$ cat config.mk
export PLATFORM = asap7
export DESIGN_NAME = parallel_latch_reader
export DESIGN_NICKNAME = d
export VERILOG_FILES = /design/src/rtl/parallel_latch_reader_pkg.sv /design/src/rtl/parallel_latch_reader_rr_pick.sv /design/src/rtl/parallel_latch_reader.sv
export SDC_FILE = /design/constraint.sdc
export NUM_CORES = 1
export LEC_CHECK = 0
export BUFFER_PORTS_ARGS = -buffer_cell BUFx4_ASAP7_75t_R
export CAP_MARGIN = 20
export CORE_ASPECT_RATIO = 0.6
export CORE_MARGIN = 1
export CORE_UTILIZATION = 45
export CORNER = WC
export DETAILED_ROUTE_END_ITERATION = 16
export PLACE_DENSITY = 0.78
export SYNTH_ARGS = -nofsm -noshare
export SYNTH_HDL_FRONTEND = slang
export SYNTH_SLANG_ARGS = --single-unit
$ cat constraint.sdc
# times in ps, capacitances in fF
create_clock -name clk -period 1020 [get_ports clk]
set_input_delay 0 -clock clk [delete_from_list [all_inputs] [get_ports clk]]
set_output_delay 0 -clock clk [all_outputs]
set_load 10 [all_outputs]
$ cat src/rtl/parallel_latch_reader_pkg.sv
// Shared definitions for the parallel latch reader: output-register state
// encoding and the way-index width helper used by the top and the arbiter.
package parallel_latch_reader_pkg;

  typedef enum logic {
    ST_EMPTY = 1'b0,
    ST_FULL  = 1'b1
  } outState_e;

  // A single way still needs a one-bit index so that ports never collapse to zero width.
  function automatic int idxWidth(input int ways);
    return (ways > 1) ? $clog2(ways) : 1;
  endfunction

endpackage

$ cat src/rtl/parallel_latch_reader_rr_pick.sv
// Rotating-priority encoder: grants the first requesting way found when
// scanning from ptr_i upwards and wrapping modulo WAY.
module rr_pick
  import parallel_latch_reader_pkg::*;
#(
  parameter int WAY = 3
) (
  input  logic [WAY-1:0]              req_i,
  input  logic [idxWidth(WAY)-1:0]    ptr_i,
  output logic [idxWidth(WAY)-1:0]    gnt_idx_o,
  output logic                        gnt_any_o
);

  localparam int IDXW = idxWidth(WAY);

  function automatic logic [IDXW-1:0] wrapIdx(input int v);
    return IDXW'(v % WAY);
  endfunction

  // Scan from the farthest offset back to ptr_i so the closest requester from the pointer wins.
  always_comb begin
    gnt_idx_o = '0;
    gnt_any_o = 1'b0;
    for (int k = WAY - 1; k >= 0; k--) begin
      if (req_i[wrapIdx(int'(ptr_i) + k)]) begin
        gnt_idx_o = wrapIdx(int'(ptr_i) + k);
        gnt_any_o = 1'b1;
      end
    end
  end

endmodule

$ cat src/rtl/parallel_latch_reader.sv
// Read-side drain for a bank of latch groups: notices each way closing its
// latch, marks it pending and streams the captured word out one way per
// transfer in round-robin order over a valid/ready channel.
module parallel_latch_reader
  import parallel_latch_reader_pkg::*;
#(
  parameter int WAY  = 3,
  parameter int WIRE = 8
) (
  input  logic                       clk,
  input  logic                       rst_n,
  input  logic [WAY*WIRE-1:0]        q,
  input  logic [WAY-1:0]             wr_en,
  input  logic                       out_ready,
  input  logic                       overrun_clr,
  output logic                       out_valid,
  output logic [WIRE-1:0]            out_data,
  output logic [idxWidth(WAY)-1:0]   out_way,
  output logic [WAY-1:0]             pending,
  output logic [WAY-1:0]             overrun
);

  localparam int IDXW = idxWidth(WAY);

  outState_e        state_q, state_d;
  logic [WAY-1:0]   wrQ_q;
  logic [WAY-1:0]   pending_q, pending_d;
  logic [WAY-1:0]   overrun_q, overrun_d;
  logic [IDXW-1:0]  rrPtr_q, rrPtr_d;
  logic [IDXW-1:0]  outWay_q, outWay_d;
  logic [WIRE-1:0]  outData_q, outData_d;

  logic [WAY-1:0]   closeEv;
  logic [WAY-1:0]   grantVec;
  logic [IDXW-1:0]  gntIdx;
  logic             gntAny;
  logic             outFree;
  logic             capture;
  logic [WIRE-1:0]  capWord;

  // A close is the enable falling: transparent last cycle, opaque now.
  assign closeEv = wrQ_q & ~wr_en;
  assign outFree = (state_q == ST_EMPTY) || out_ready;
  assign capture = outFree && gntAny;

  rr_pick #(
    .WAY(WAY)
  ) uPick (
    .req_i     (pending_q),
    .ptr_i     (rrPtr_q),
    .gnt_idx_o (gntIdx),
    .gnt_any_o (gntAny)
  );

  // Select the granted way's live latch word and flag the way being captured this cycle.
  always_comb begin
    capWord  = '0;
    grantVec = '0;
    for (int i = 0; i < WAY; i++) begin
      if (gntIdx == IDXW'(i)) begin
        capWord     = q[i*WIRE +: WIRE];
        grantVec[i] = capture;
      end
    end
  end

  // Next-state for the output register, pending/overrun flags and round-robin pointer.
  always_comb begin
    state_d   = state_q;
    outData_d = outData_q;
    outWay_d  = outWay_q;
    rrPtr_d   = rrPtr_q;
    pending_d = (pending_q | closeEv) & ~grantVec;
    overrun_d = (overrun_clr ? '0 : overrun_q) | (closeEv & pending_q & ~grantVec);
    if (capture) begin
      state_d   = ST_FULL;
      outData_d = capWord;
      outWay_d  = gntIdx;
      rrPtr_d   = (int'(gntIdx) == WAY - 1) ? '0 : gntIdx + IDXW'(1);
    end else if ((state_q == ST_FULL) && out_ready) begin
      state_d = ST_EMPTY;
    end
  end

  // State registers; reset drops any word held in the output register.
  always_ff @(posedge clk) begin
    if (!rst_n) begin
      state_q   <= ST_EMPTY;
      wrQ_q     <= '0;
      pending_q <= '0;
      overrun_q <= '0;
      rrPtr_q   <= '0;
      outWay_q  <= '0;
      outData_q <= '0;
    end else begin
      state_q   <= state_d;
      wrQ_q     <= wr_en;
      pending_q <= pending_d;
      overrun_q <= overrun_d;
      rrPtr_q   <= rrPtr_d;
      outWay_q  <= outWay_d;
      outData_q <= outData_d;
    end
  end

  assign out_valid = (state_q == ST_FULL);
  assign out_data  = outData_q;
  assign out_way   = outWay_q;
  assign pending   = pending_q;
  assign overrun   = overrun_q;

endmodule

## Yosys cells after proc, flatten, opt, wreduce, memory -nomap -nowiden

Index checks and enable logic that the tools add are counted.
Widths: inputs -> output; s select.

- Flip-flop bits (word level): 22
- Latch bits: 0
- RAM bits: 0
- ROM bits: 0
- Bits of input ports: 31
- Memories kept: 0

- $add $sub $neg: 3
- $mul: 0
- Div/mod/pow operators: 3
- Order comparisons: 3
- Equal/unequal tests: 3
- Shift-type cells: 0
- Muxes and demuxes: 22
- Bitwise logic cells: 9
- Reductions and logical operators: 5

Operator list:

| operator | number |
|---|---|
| $mod 32x3->32 const B | 2 |
| $mod 3x3->32 const B | 1 |
| $mux 8 | 3 |
| $and 3x3->3 | 4 |
| $mux 1 | 11 |
| $lt 2x3->1 const B | 3 |
| $mux 2 | 4 |
| $bmux 1 s2 | 3 |
| $not 3->3 | 2 |
| $or 3x3->3 | 2 |
| $eq 2x2->1 const B | 2 |
| $add 2x1->3 const B | 1 |
| $add 2x2->3 const B | 1 |
| $mux 3 | 1 |
| $add 2x1->2 const B | 1 |
| $eq 2x1->1 const B | 1 |
| $logic_and 1x1->1 | 2 |
| $logic_not 2->1 | 1 |
| $reduce_bool 2->1 | 1 |
| $logic_or 1x1->1 | 1 |
| $not 1->1 | 1 |

## Longest topological paths before layout

Gate-level depths: netlist of run 1.

- Word-level depth: 12
- Depth in mapped cells: 7
- Mapped depth without buffers: 5

## Hierarchy

A second synthesis of run 1 with hierarchy kept.

- Cells, all modules: 138
- Area total of the unflattened synthesis: 16.942 um2

By module, submodules not included:

| module | times used | cells each | area each (um2) | seq. area each (um2) |
|---|---|---|---|---|
| parallel_latch_reader | 1 | 128 | 15.965 | 6.415 |
| rr_pick | 1 | 10 | 0.977 | 0.000 |

## Worst setup path before layout of run 1

OpenSTA, ideal clock, no wires.

- Path type: reg-to-reg
- From: register pending_q[2] (netlist: pending[2])
- To: register pending_q[1] (netlist: pending[1])
- Library setup time: 7.9 ps
- Arrival: 395.0 ps
- Path slack: 617.0 ps
- Stages on the path, launching flop included: 8
- Clock period less this slack: 403.0 ps
- Cells stage by stage: DFFHQNx1 > INVx2 > AND3x1 > OR3x1 > BUFx6f > OR2x2 > OA211x2 > BUFx6f

- Word-level cells in the longest chain between the ends: 9
- Elaborated cells on any way between the ends: 17
- Classes of those cells: eq/ne: 1; mux: 13; bitwise: 2; reduce/logical: 1

Ends and longest elaborated chain:

| item | line | text |
|---|---|---|
| start, declared | parallel_latch_reader.sv:27 | `logic [WAY-1:0] pending_q, pending_d;` |
| start signal, assigned | parallel_latch_reader.sv:98 | `pending_q <= pending_d;` |
| $bmux 1 s2 | parallel_latch_reader_rr_pick.sv:25 | `if (req_i[wrapIdx(int'(ptr_i) + k)]) begin` |
| $mux 1 (implied by the code) | parallel_latch_reader_rr_pick.sv:25 |  |
| $mux 2 or $mux 1 (tied branches) (3 in series) | parallel_latch_reader_rr_pick.sv:25 |  |
| $eq 2x1->1 or $logic_and 1x1->1 (tied branches) | parallel_latch_reader.sv:60, parallel_latch_reader.sv:44 |  |
| $mux 1 * | parallel_latch_reader.sv:60 | `if (gntIdx == IDXW'(i)) begin` |
| $not 3->3 * | parallel_latch_reader.sv:73 | `pending_d = (pending_q \| closeEv) & ~grantVec;` |
| $and 3x3->3 * | parallel_latch_reader.sv:73 |  |

Mark *: on every way between the ends. The rest lies on a longest branch, timed or not. The select of a mux whose other input is x is not followed.
A chain may end at the register's enable or synchronous reset.

## Worst setup path after layout of run 1

- From: register pending_q[2] (netlist: pending[2])
- To: register outData_q[2] (netlist: out_data[2])

- Word-level cells in the longest chain between the ends: 9
- Elaborated cells on any way between the ends: 19
- Classes of those cells: eq/ne: 2; mux: 15; reduce/logical: 2

Ends and longest elaborated chain:

| item | line | text |
|---|---|---|
| $bmux 1 s2 | parallel_latch_reader_rr_pick.sv:25 |  |
| $mux 1 (implied by the code) | parallel_latch_reader_rr_pick.sv:25 |  |
| $mux 2 (3 in series) | parallel_latch_reader_rr_pick.sv:25 |  |
| $logic_not 2->1 | parallel_latch_reader.sv:60 |  |
| $mux 8 (3 in series) | parallel_latch_reader.sv:60 |  |
| end signal, assigned | parallel_latch_reader.sv:102 | `outData_q <= outData_d;` |
| end, declared | parallel_latch_reader.sv:31 | `logic [WIRE-1:0] outData_q, outData_d;` |

Several ways; a longest one is shown, not always the timed one. The select of a mux whose other input is x is not followed.

==> results of run 1 <==
[registers in the layout, summed over array words and instances (netlist names)]
register / cells
out_data: 8
overrun: 3
pending: 3
wrQ_q: 3
out_way: 2
out_valid: 1
rrPtr_q: 1
[cells in the final DEF (no fill, tap or decap)]
master / n
DFFHQNx1: 21
AND2x2: 6
INVx2: 2
AND3x1: 5
OA21x2: 2
INVx1: 20
NAND2x1: 12
OAI22x1: 6
OR3x1: 3
OA22x2: 3
OA211x2: 4
NOR2x1: 6
AO32x1: 5
BUFx4: 47
INVx4: 1
BUFx2: 32
XNOR2x2: 1
AO22x1: 1
OR2x2: 4
AOI21x1: 2
AO222x2: 6
AO21x1: 1
[cells in the mapped netlist]
master    instances
AO222x2           6
OA211x2           4
BUFx3             1
OA21x2            2
DFFHQNx1         21
BUFx6f            2
AOI21x1           2
INVx1            20
BUFx4f            1
OAI22x1           6
OA22x2            3
AO22x1            1
AO21x1            1
INVx4             1
NOR2x1            6
INVx2             2
AND3x1            5
XNOR2x2           1
AO32x1            5
OR3x1             3
OR2x2             4
AND2x2            6
BUFx2            11
NAND2x1          12
[per-layer routing]
layer  GRT usage (%)  vias up  share of wire, %
M1                 -      547                 -
M2              15.2      712                37
M3              15.5       89                46
M4              3.23       35                10
M5              2.68        0               6.8
M6                 0        0                 0
M7                 0        -                 0
[layout make-up]
type	count	area (um2)	area share (%)
clock buffer	4	0.292	1.29
inverter	23	1.08	4.76
multi-input combinational	67	7.38	32.6
sequential	21	6.12	27.0
tap	32	0.933	4.12
timing repair buffer	75	6.84	30.2
[critical path, cell delays in order, from the launching register on]
cell and delay [ps]:
DFFHQNx1 117, AND3x1 50, NOR2x1 111, AND2x2 69, AND2x2 45, AO222x2 46
BUFx2 28
[power by group through the flow]
stage                     Sequential (mW)  Combinational [mW]  Clock [mW]
after global routing               0.0225              0.0192     0.00948
after global placement             0.0232              0.0166           0
final                              0.0224              0.0185     0.00894
after detailed placement           0.0232              0.0167           0
after floorplan                    0.0230              0.0125           0
after CTS                          0.0224              0.0184     0.00895
[stage by stage]
stage	cell area [um2]	cells	hold slack (ps)	utilization, %
global route	22.6	222	0.645	68.8
detailed placement	20.3	190	51.4	61.7
global placement	20.3	190	51.0	61.7
CTS	22.6	221	1.88	68.6
finish	22.6	222	3.37	68.8
floorplan	15.9	126	11.0	-
[cells by family (layout without fill, tap and decap cells)]
group | count (synthesis) | in the layout | share of synthesized area (%)
AOI/OAI and AO/OA | 30 | 30 | 25.6
xor gates and xnor gates | 1 | 1 | 1.01
buffers and inverters | 38 | 102 | 15.0
DFF | 21 | 21 | 38.6
and+or+nand+nor | 36 | 36 | 19.8
[timing repair]
| item | 4_1_cts | 5_1_grt |
|---|---|---|
| setup endpoints to repair | 0 | 0 |
| gates resized for setup | 0 | 0 |
| endpoints found under the hold margin | 20 | 1 |
| hold buffers | 27 | 1 |
[how the worst max path moves through the flow]
stage	endpoint	slack [ps]
finish	out_data[2]$_SDFFE_PN0P_	537
global route	out_data[2]$_SDFFE_PN0P_	524
CTS	out_data[7]$_SDFFE_PN0P_	542
detailed placement	out_data[7]$_SDFFE_PN0P_	572
global placement	out_data[4]$_SDFFE_PN0P_	582
floorplan	pending[1]$_SDFF_PN0_	617
==> impl_metrics.csv, run 1 <==
group,metric,value,unit
synth,yosysTopAreaCellShare,38.6,%
sta,setup_tns,0,ps
finish,area_growth,42.6,%
sta,tightest_slew,228,ps
finish,nets,222,
critical_path,cp-startpoint,"pending[2]$_SDFF_PN0_",
power,p_comb_share,37.2,%
routing,ant_nets,0,
routing,drc,0,
sta,fin_ws,537,ps
sta,grt_setup_unrepaired,"no",
cts,clock_latency,72,ps
power,switching_power,16.7,uW
finish,fillerInstances,165,
sta,slew_violations,0,
die,die_w,9.67,um
power,max-vdd-ir-drop,0.616,mV
global_routing,grt_max_degree,24,
routing,wl_m4,37,um
routing,via_per_inst,6.23,
sta,clock_skew,8.95,ps
sta,timing.fmax,2070,MHz
cts,cts_setup_buffers,0,
cts,root_buffer,"BUFx2",
critical_path,arrival,537,ps
power,p_clk_share,17.9,%
place,portBuffers,47,
synth,avgSynthCellArea,0.126,um2
routing,first_pass_iters,2,
routing,wire_per_inst,1.66,um
die,rows,16,
critical_path,worstPathMaxFanout,14,
cts,cts_tree,"built",
power,leakagePower,322,nW
finish,final_layout_size_suffix_gt1_share,56.8,%
routing,drtIter0Drc,26,
critical_path,r2r-end,"out_data[2]$_SDFFE_PN0P_",
min_path,min_to,"overrun[0]$_SDFF_PN0_",
sta,maxSlewHeadroom,28.7,%
sta,hold_viol_final,0,
place,gp_congestion,0.537,
die,die_h,6.60,um
power,seqPwrFrac,44.9,%
synth,yosysWarnings,1,
global_routing,gr-usage-all-layers,7.52,%
place,hpwl,277,um
min_path,min_path_cells,4,
sta,finalCriticalPeriod,483,ps
cts,clkTransAtPathRegs,52,ps
routing,vias,1383,
global_routing,grt_pass1_wl,594,um
power,p_total,49.9,uW
critical_path,cp-start-kind,"register",
synth,synthCells,126,
synth,synth-seq-cells,21,
power,p_int,32.8,uW
cts,cts.htree.levels,1,
critical_path,worst_setup_path_end_kind,"register",
synth,yosysTopAreaCell,"DFFHQNx1",
power,sw_frac_of_total,33.5,%
synth,yosysUniqueCellTypes,24,
global_routing,grt_pass1_vias,1366,
min_path,min_from,"overrun_clr",
critical_path,critical_path_class,"register to register",
run_status,status,"finished clean",
cts,clockBufferDepth,2,
place,dp_slack,572,ps
power,p_per_area,2200,mW/mm2
min_path,worstHoldPathType,"input pin to register",
die,ios,48,
global_routing,grt.overflow.total,0,
sta,setup_viol,0,
sta,timing.final.crit_share,47.3,%
die,core_area,32.9,um2
synth,yosysSeqAreaShare,38.6,%
routing,wl_m3,169,um
critical_path,reg2regPathDepth,6,
routing,wl_m2,136,um
run,maxCapViolations,0,
routing,routed_wirelength,369,um
cts,cts_sinks,21,
synth,syn-num-nets,157,
critical_path,critical_path_required,1074,ps
synth,netlist_area,15.9,um2
cts,cts_made_buffers,3,
die,dieArea,63.8,um2
critical_path,timing.rr.start,"pending[2]$_SDFF_PN0_",
synth,netlist_top_cells_area,"DFFHQNx1 (39%), AO222x2 (6.6%), NAND2x1 (6.6%)",
critical_path,r2r_slack,537,ps
finish,n_antenna_cell,0,
die,start_util,48.3,%
Power figures use the tool's default switching activity.
==> run 2, diff against run 1 <==
--- a/config.mk
+++ b/config.mk
@@ -5,6 +5,7 @@
 export SDC_FILE = /design/constraint.sdc
 export NUM_CORES = 1
 export LEC_CHECK = 0
+export ABC_AREA = 1
 export BUFFER_PORTS_ARGS = -buffer_cell BUFx4_ASAP7_75t_R
 export CAP_MARGIN = 20
 export CORE_ASPECT_RATIO = 0.6
@@ -12,7 +13,7 @@
 export CORE_UTILIZATION = 45
 export CORNER = WC
 export DETAILED_ROUTE_END_ITERATION = 16
-export PLACE_DENSITY = 0.78
+export PLACE_DENSITY = 0.75
 export SYNTH_ARGS = -nofsm -noshare
 export SYNTH_HDL_FRONTEND = slang
 export SYNTH_SLANG_ARGS = --single-unit
==> constraint.sdc (replaced) <==
# times in ps, capacitances in fF
create_clock -name clk -period 450 [get_ports clk]
set_input_delay 0 -clock clk [delete_from_list [all_inputs] [get_ports clk]]
set_output_delay 0 -clock clk [all_outputs]
set_load 10 [all_outputs]
==> run 2 against run 1 <==
Routed wire length is 25% higher; register-to-register slack worse by 530 ps; clock power grew to 4.3 times the previous value; synthesized cell count is 42% higher; fmax is 10% higher; first-iteration DRC count is 73% higher; combinational power grew to 3.2 times the previous value; global-route usage is 0.30 points higher; die area is 24% higher; area after synthesis is 32% higher; hold slack better by 4.2 ps.
==> impl_metrics.csv, run 2 <==
group,metric,value,unit
synth,yosysSeqAreaShare,29.2,%
die,core_area,44.9,um2
critical_path,critical_path_class,"register to register",
finish,regArea,6.12,um2
synth,yosysTopAreaCell,"DFFHQNx1",
cts,cts.htree.levels,1,
finish,largest_reg_flops,8,
critical_path,cpMaxStageDelayCell,"DFFHQNx1",
global_routing,grt.overflow.total,0,
global_routing,grt_max_degree,16,
cts,cts_tree,"built",
power,p_per_area,4760,mW/mm2
global_routing,grt_pass1_vias,1744,
power,max-vdd-ir-drop,1.98,mV
finish,n_antenna_cell,0,
synth,netlist_area,21.0,um2
die,dieArea,78.8,um2
sta,setup_viol,0,
min_path,worstHoldPathType,"input pin to register",
global_routing,grt_pass1_wl,757,um
sta,finalCriticalPeriod,439,ps
power,p_total,148,uW
finish,nets,313,
routing,vias,1775,
cts,clkTransAtPathRegs,67,ps
synth,yosysUniqueCellTypes,27,
routing,via_per_inst,5.56,
sta,slew_violations,0,
routing,first_pass_iters,2,
cts,clock_latency,75,ps
critical_path,arrival,492,ps
finish,fillerInstances,232,
routing,wire_per_inst,1.44,um
synth,synthCells,179,
synth,synth_comb_area_leader,"simple AND/OR/NAND/NOR gates",
sta,clock_skew,7.40,ps
finish,mostFrequentLayoutCells,"BUFx2 (57), BUFx4 (47), INVx1 (34), NAND2x1 (25), DFFHQNx1 (21)",
synth,avgSynthCellArea,0.117,um2
sta,grt_setup_unrepaired,"yes",
die,rows,19,
global_routing,gr-usage-all-layers,7.82,%
finish,stdcell_count,319,
die,ios,48,
synth,syn-num-nets,210,
die,die_h,7.29,um
synth,ys.flop_type,"DFFHQNx1",
critical_path,cp-start-kind,"register",
synth,yosysWarnings,1,
critical_path,slowest_delay,93,ps
cts,root_buffer,"BUFx2",
place,gp_congestion,0.514,
sta,timing.final.crit_share,97.5,%
finish,postLayoutCoreUtil,69.2,%
cts,cts_made_buffers,3,
synth,netlist_top_cells_area,"DFFHQNx1 (29%), NAND2x1 (10%), AOI21x1 (9.5%)",
die,die_w,10.8,um
sta,timing.fmax,2280,MHz
finish,final_layout_size_suffix_gt1_share,47.3,%
power,leakagePower,438,nW
cts,cts_sinks,21,
sta,hold_viol_final,0,
critical_path,crit_chain,"BUFx6f -> XOR2x2 -> OAI21x1 -> NOR2x2 -> AOI21x1 -> NAND2x2 -> NOR2x2 -> NAND2x1 -> AOI21x1",
synth,synth_compound_area_share,22.9,%
synth,synth_fa_ha_area_share,0,%
synth,synth_commonest_cells,"INVx1 (35), NAND2x1 (25), DFFHQNx1 (21)",
die,start_util,46.8,%
cts,clockBufferDepth,2,
place,portBuffers,47,
finish,area_growth,48.0,%
synth,synthArstFlopShare,0,%
routing,drtIter0Drc,45,
routing,ant_nets,0,
finish,final_common_cell,"BUFx2",
synth,yosys.area_share.simple,32.9,%
sta,maxSlewHeadroom,40.8,%
run_status,status,"finished clean",
routing,routed_wirelength,460,um
sta,tightest_slew,190,ps
place,hpwl,333,um
run,maxCapViolations,0,
critical_path,worstPathMaxFanout,9,
sta,fin_hold_ws,7.56,ps
critical_path,critical_path_required,503,ps
place,dpl.cell_count,265,
synth,yosysTopAreaCellShare,29.2,%
finish,multi_input_area,11.9,um2
routing,drc,0,
critical_path,worst_setup_path_end_kind,"register",
synth,synth_xor_area_share,0.764,%
synth,synth_most_common_cell,"INVx1",
synth,synth-seq-cells,21,
## run 2: routing by layer
metal / vias to the layer above / GRT usage, % / wire length (um)
M7: - / 0 / 0
M6: 0 / 0 / 0
M5: 0 / 2.45 / 20
M4: 27 / 3.54 / 43
M3: 95 / 14.7 / 203
M2: 901 / 17.7 / 193
M1: 752 / - / -
## run 2: metrics by stage
step	setup TNS (ps)	setup slack, ps	cell area, um2
4_1_cts	0	3.60	30.7
3_5_place_dp	0	17.1	26.7
2_1_floorplan	0	4.45	21.0
6_report	0	11.2	31.1
3_3_place_gp	0	16.2	26.7
5_1_grt	-17.1	-7.06	31.1
## run 2: kinds of logic after synthesis
kind of cell	Yosys count
AO/OA/AOI/OAI	41
XOR/XNOR	1
buffers and inverters	48
flip-flops	21
AND/OR/NAND/NOR	68
## run 2: layout make-up
cell class,instances,share of cell area [%]
inverters,41,6.53
clock buffers,4,2.11
flip-flops and latches,21,19.7
repair buffers,105,29.8
multi-input cells,110,38.3
well taps,38,3.57
## run 2: timing repair
action                                  in CTS  in global routing
setup buffers                                0                  3
hold endpoints to repair                    20                  1
hold buffers                                46                  1
resized for setup                            0                  1
endpoints found under the setup margin       0                  9
## run 2: path summary, 6_finish.rpt
path	start	end	slack (ps)	depth (start not counted)
worst max-delay path	rrPtr_q[0]$_SDFFE_PN0P_	out_data[1]$_SDFFE_PN0P_	11	9
worst min-delay path	wr_en[1]	pending[1]$_SDFF_PN0_	8	5
worst max register to register	rrPtr_q[0]$_SDFFE_PN0P_	out_data[1]$_SDFFE_PN0P_	11	9
worst min register to register	overrun[1]$_SDFF_PN0_	overrun[1]$_SDFF_PN0_	94	2
## run 2: critical path: cells and delay by family, from the launching register on
kind                   cells  cell delay, ps
XOR/XNOR                   1              44
AND/OR/NAND/NOR            4             128
AO/OA/AOI/OAI              3             106
flip-flops                 1              93
buffers and inverters      1              43
## run 2: power breakdown
group	internal [mW]	total (mW)	switching (mW)
Combinational	0.0252	0.0598	0.0342
Clock	0.0228	0.0384	0.0155
Sequential	0.0481	0.0497	0.00148
==> run 3, diff against run 2 <==
--- a/config.mk
+++ b/config.mk
@@ -8,7 +8,6 @@
 export ABC_AREA = 1
 export BUFFER_PORTS_ARGS = -buffer_cell BUFx4_ASAP7_75t_R
 export CAP_MARGIN = 20
-export CORE_ASPECT_RATIO = 0.6
 export CORE_MARGIN = 1
 export CORE_UTILIZATION = 45
 export CORNER = WC
==> run 3 against run 2 <==
Register-to-register slack worse by 3 ps; critical path depth up 1; sequential power about the same; hold slack worse by 5.0 ps.
==> impl_metrics.csv, run 3 (synthesis results as in run 2) <==
group,metric,value,unit
run_status,status,"finished clean",
global_routing,gr-usage-all-layers,7.49,%
die,dieArea,77.9,um2
sta,timing.fmax,2270,MHz
sta,hold_viol_final,0,
finish,stdcell_area,30.8,um2
cts,cts_tree,"built",
routing,routed_wirelength,434,um
routing,wl_m3,207,um
power,p_comb_share,43.7,%
die,start_util,48.0,%
sta,slew_violations,0,
power,max-vdd-ir-drop,1.18,mV
finish,largest_reg_flops,8,
min_path,worstHoldPathType,"input pin to register",
power,p_per_area,4380,mW/mm2
critical_path,critical_path_required,508,ps
global_routing,grt.overflow.total,0,
finish,n_antenna_cell,0,
critical_path,worst-path-buf-inv,3,
critical_path,arrival,499,ps
finish,final_layout_size_suffix_gt1_share,46.7,%
critical_path,critical_path_class,"register to register",
power,switching_power,49.0,uW
die,core_area,43.7,um2
power,seqPwrFrac,36.7,%
place,hpwl,327,um
routing,via_per_inst,5.28,
critical_path,slowest_delay,93,ps
critical_path,critPathTopFamily,"compound AO/OA/AOI/OAI gates",
critical_path,worstPathMaxFanout,8,
power,p_int,85.5,uW
routing,first_pass_iters,2,
finish,fillerInstances,232,
die,die_h,8.83,um
power,sw_frac_of_total,36.3,%
cts,clkTransAtPathRegs,58,ps
sta,finalCriticalPeriod,441,ps
critical_path,cp_common_cell,"AOI21x1",
routing,ant_nets,0,
critical_path,cp-start-kind,"register",
routing,wl_m4,33,um
global_routing,grt_max_degree,15,
finish,final_common_cell,"BUFx2",
global_routing,grt_pass1_vias,1824,
routing,drc,0,
finish,nets,308,
place,dpl_cell_area,27.0,um2
sta,setup_viol,0,
sta,maxSlewHeadroom,38.2,%
global_routing,grt_pass1_wl,757,um
place,gp_congestion,0.503,
power,p_total,135,uW
die,die_w,8.83,um
place,portBuffers,47,
power,p_clk_share,19.6,%
sta,clock_skew,5.80,ps
run,maxCapViolations,0,
cts,root_buffer,"BUFx2",
critical_path,cpMaxStageDelayCell,"DFFHQNx1",
sta,grt_setup_unrepaired,"yes",
critical_path,worst_setup_path_end_kind,"register",
cts,cts.htree.levels,1,
routing,drtIter0Drc,32,
cts,cts_made_buffers,3,
finish,mostFrequentLayoutCells,"BUFx2 (50), BUFx4 (47), INVx1 (33), NAND2x1 (25), DFFHQNx1 (21)",
power,leakagePower,431,nW
routing,wl_m2,167,um
critical_path,crit_chain,"BUFx6f -> AND2x2 -> OAI21x1 -> AO31x2 -> AOI21x1 -> BUFx4f -> AOI21x1 -> OAI21x1 -> AOI21x1 -> BUFx2",
finish,area_growth,46.9,%
sta,tightest_slew,198,ps
die,rows,24,
routing,vias,1710,
cts,clock_latency,70,ps
die,ios,48,
routing,wire_per_inst,1.34,um
cts,clockBufferDepth,2,
sta,timing.final.crit_share,98.1,%
cts,cts_sinks,21,
## run 3: changes by cell type in the layout (fill, tap and decap cells not counted), sizes merged
cell	delta
BUF	-5
## run 3: cell type report
type | count | area (um2) | share of cell area [%]
tap | 48 | 1.40 | 4.54
clock buffer | 4 | 0.423 | 1.37
inverter | 41 | 2.04 | 6.62
multi-input combinational | 110 | 11.9 | 38.6
timing repair buffer | 100 | 8.95 | 29.0
sequential | 21 | 6.12 | 19.9
## run 3: layer usage
layer | part of all wire, % | up-vias | track usage [%]
M3 | 48 | 74 | 15.1
M5 | 6.0 | 0 | 2.78
M1 | - | 742 | -
M6 | 0 | 0 | 0
M4 | 7.6 | 33 | 2.71
M2 | 38 | 861 | 15.7
M7 | 0 | - | 0
## run 3: final timing paths
| path | from | to | slack, ps | cells past startpoint |
|---|---|---|---|---|
| setup / recovery | out_way[0]$_SDFFE_PN0P_ | out_data[6]$_SDFFE_PN0P_ | 9 | 10 |
| hold / removal | q[20] | out_data[4]$_SDFFE_PN0P_ | 3 | 5 |
| setup reg to reg | out_way[0]$_SDFFE_PN0P_ | out_data[6]$_SDFFE_PN0P_ | 9 | 10 |
| hold reg to reg | overrun[1]$_SDFF_PN0_ | overrun[1]$_SDFF_PN0_ | 95 | 2 |
## run 3: tightest hold or removal path, delay by kind of cell
kind            cells  cell delay [ps]
simple gates        2               37
buf+inv             1               35
compound gates      2               30
## run 3: per-stage QoR
stage	util (%)	cells	setup TNS [ps]	worst slack [ps]	hold WS (ps)
after floorplan	-	179	0	4.45	11.0
after global placement	61.8	275	0	28.5	50.6
after detailed placement	61.8	275	0	22.6	50.8
after CTS	69.8	321	0	2.67	1.51
after global routing	70.5	324	-7.90	-7.90	0.783
final	70.5	324	0	8.69	2.60
## run 3: power groups by stage
stage	clock [mW]	sequential [mW]	combinational, mW
2_1_floorplan	0	0.0515	0.0404
3_3_place_gp	0	0.0514	0.0535
3_5_place_dp	0	0.0514	0.0537
4_1_cts	0.0267	0.0495	0.0588
5_1_grt	0.0278	0.0497	0.0616
6_report	0.0264	0.0495	0.0590
## run 3: repair_timing
item	CTS	global route
gates resized for setup	0	3
hold buffers	42	1
setup endpoints to repair	0	1
endpoints found under the hold margin	20	1
setup buffers	0	3
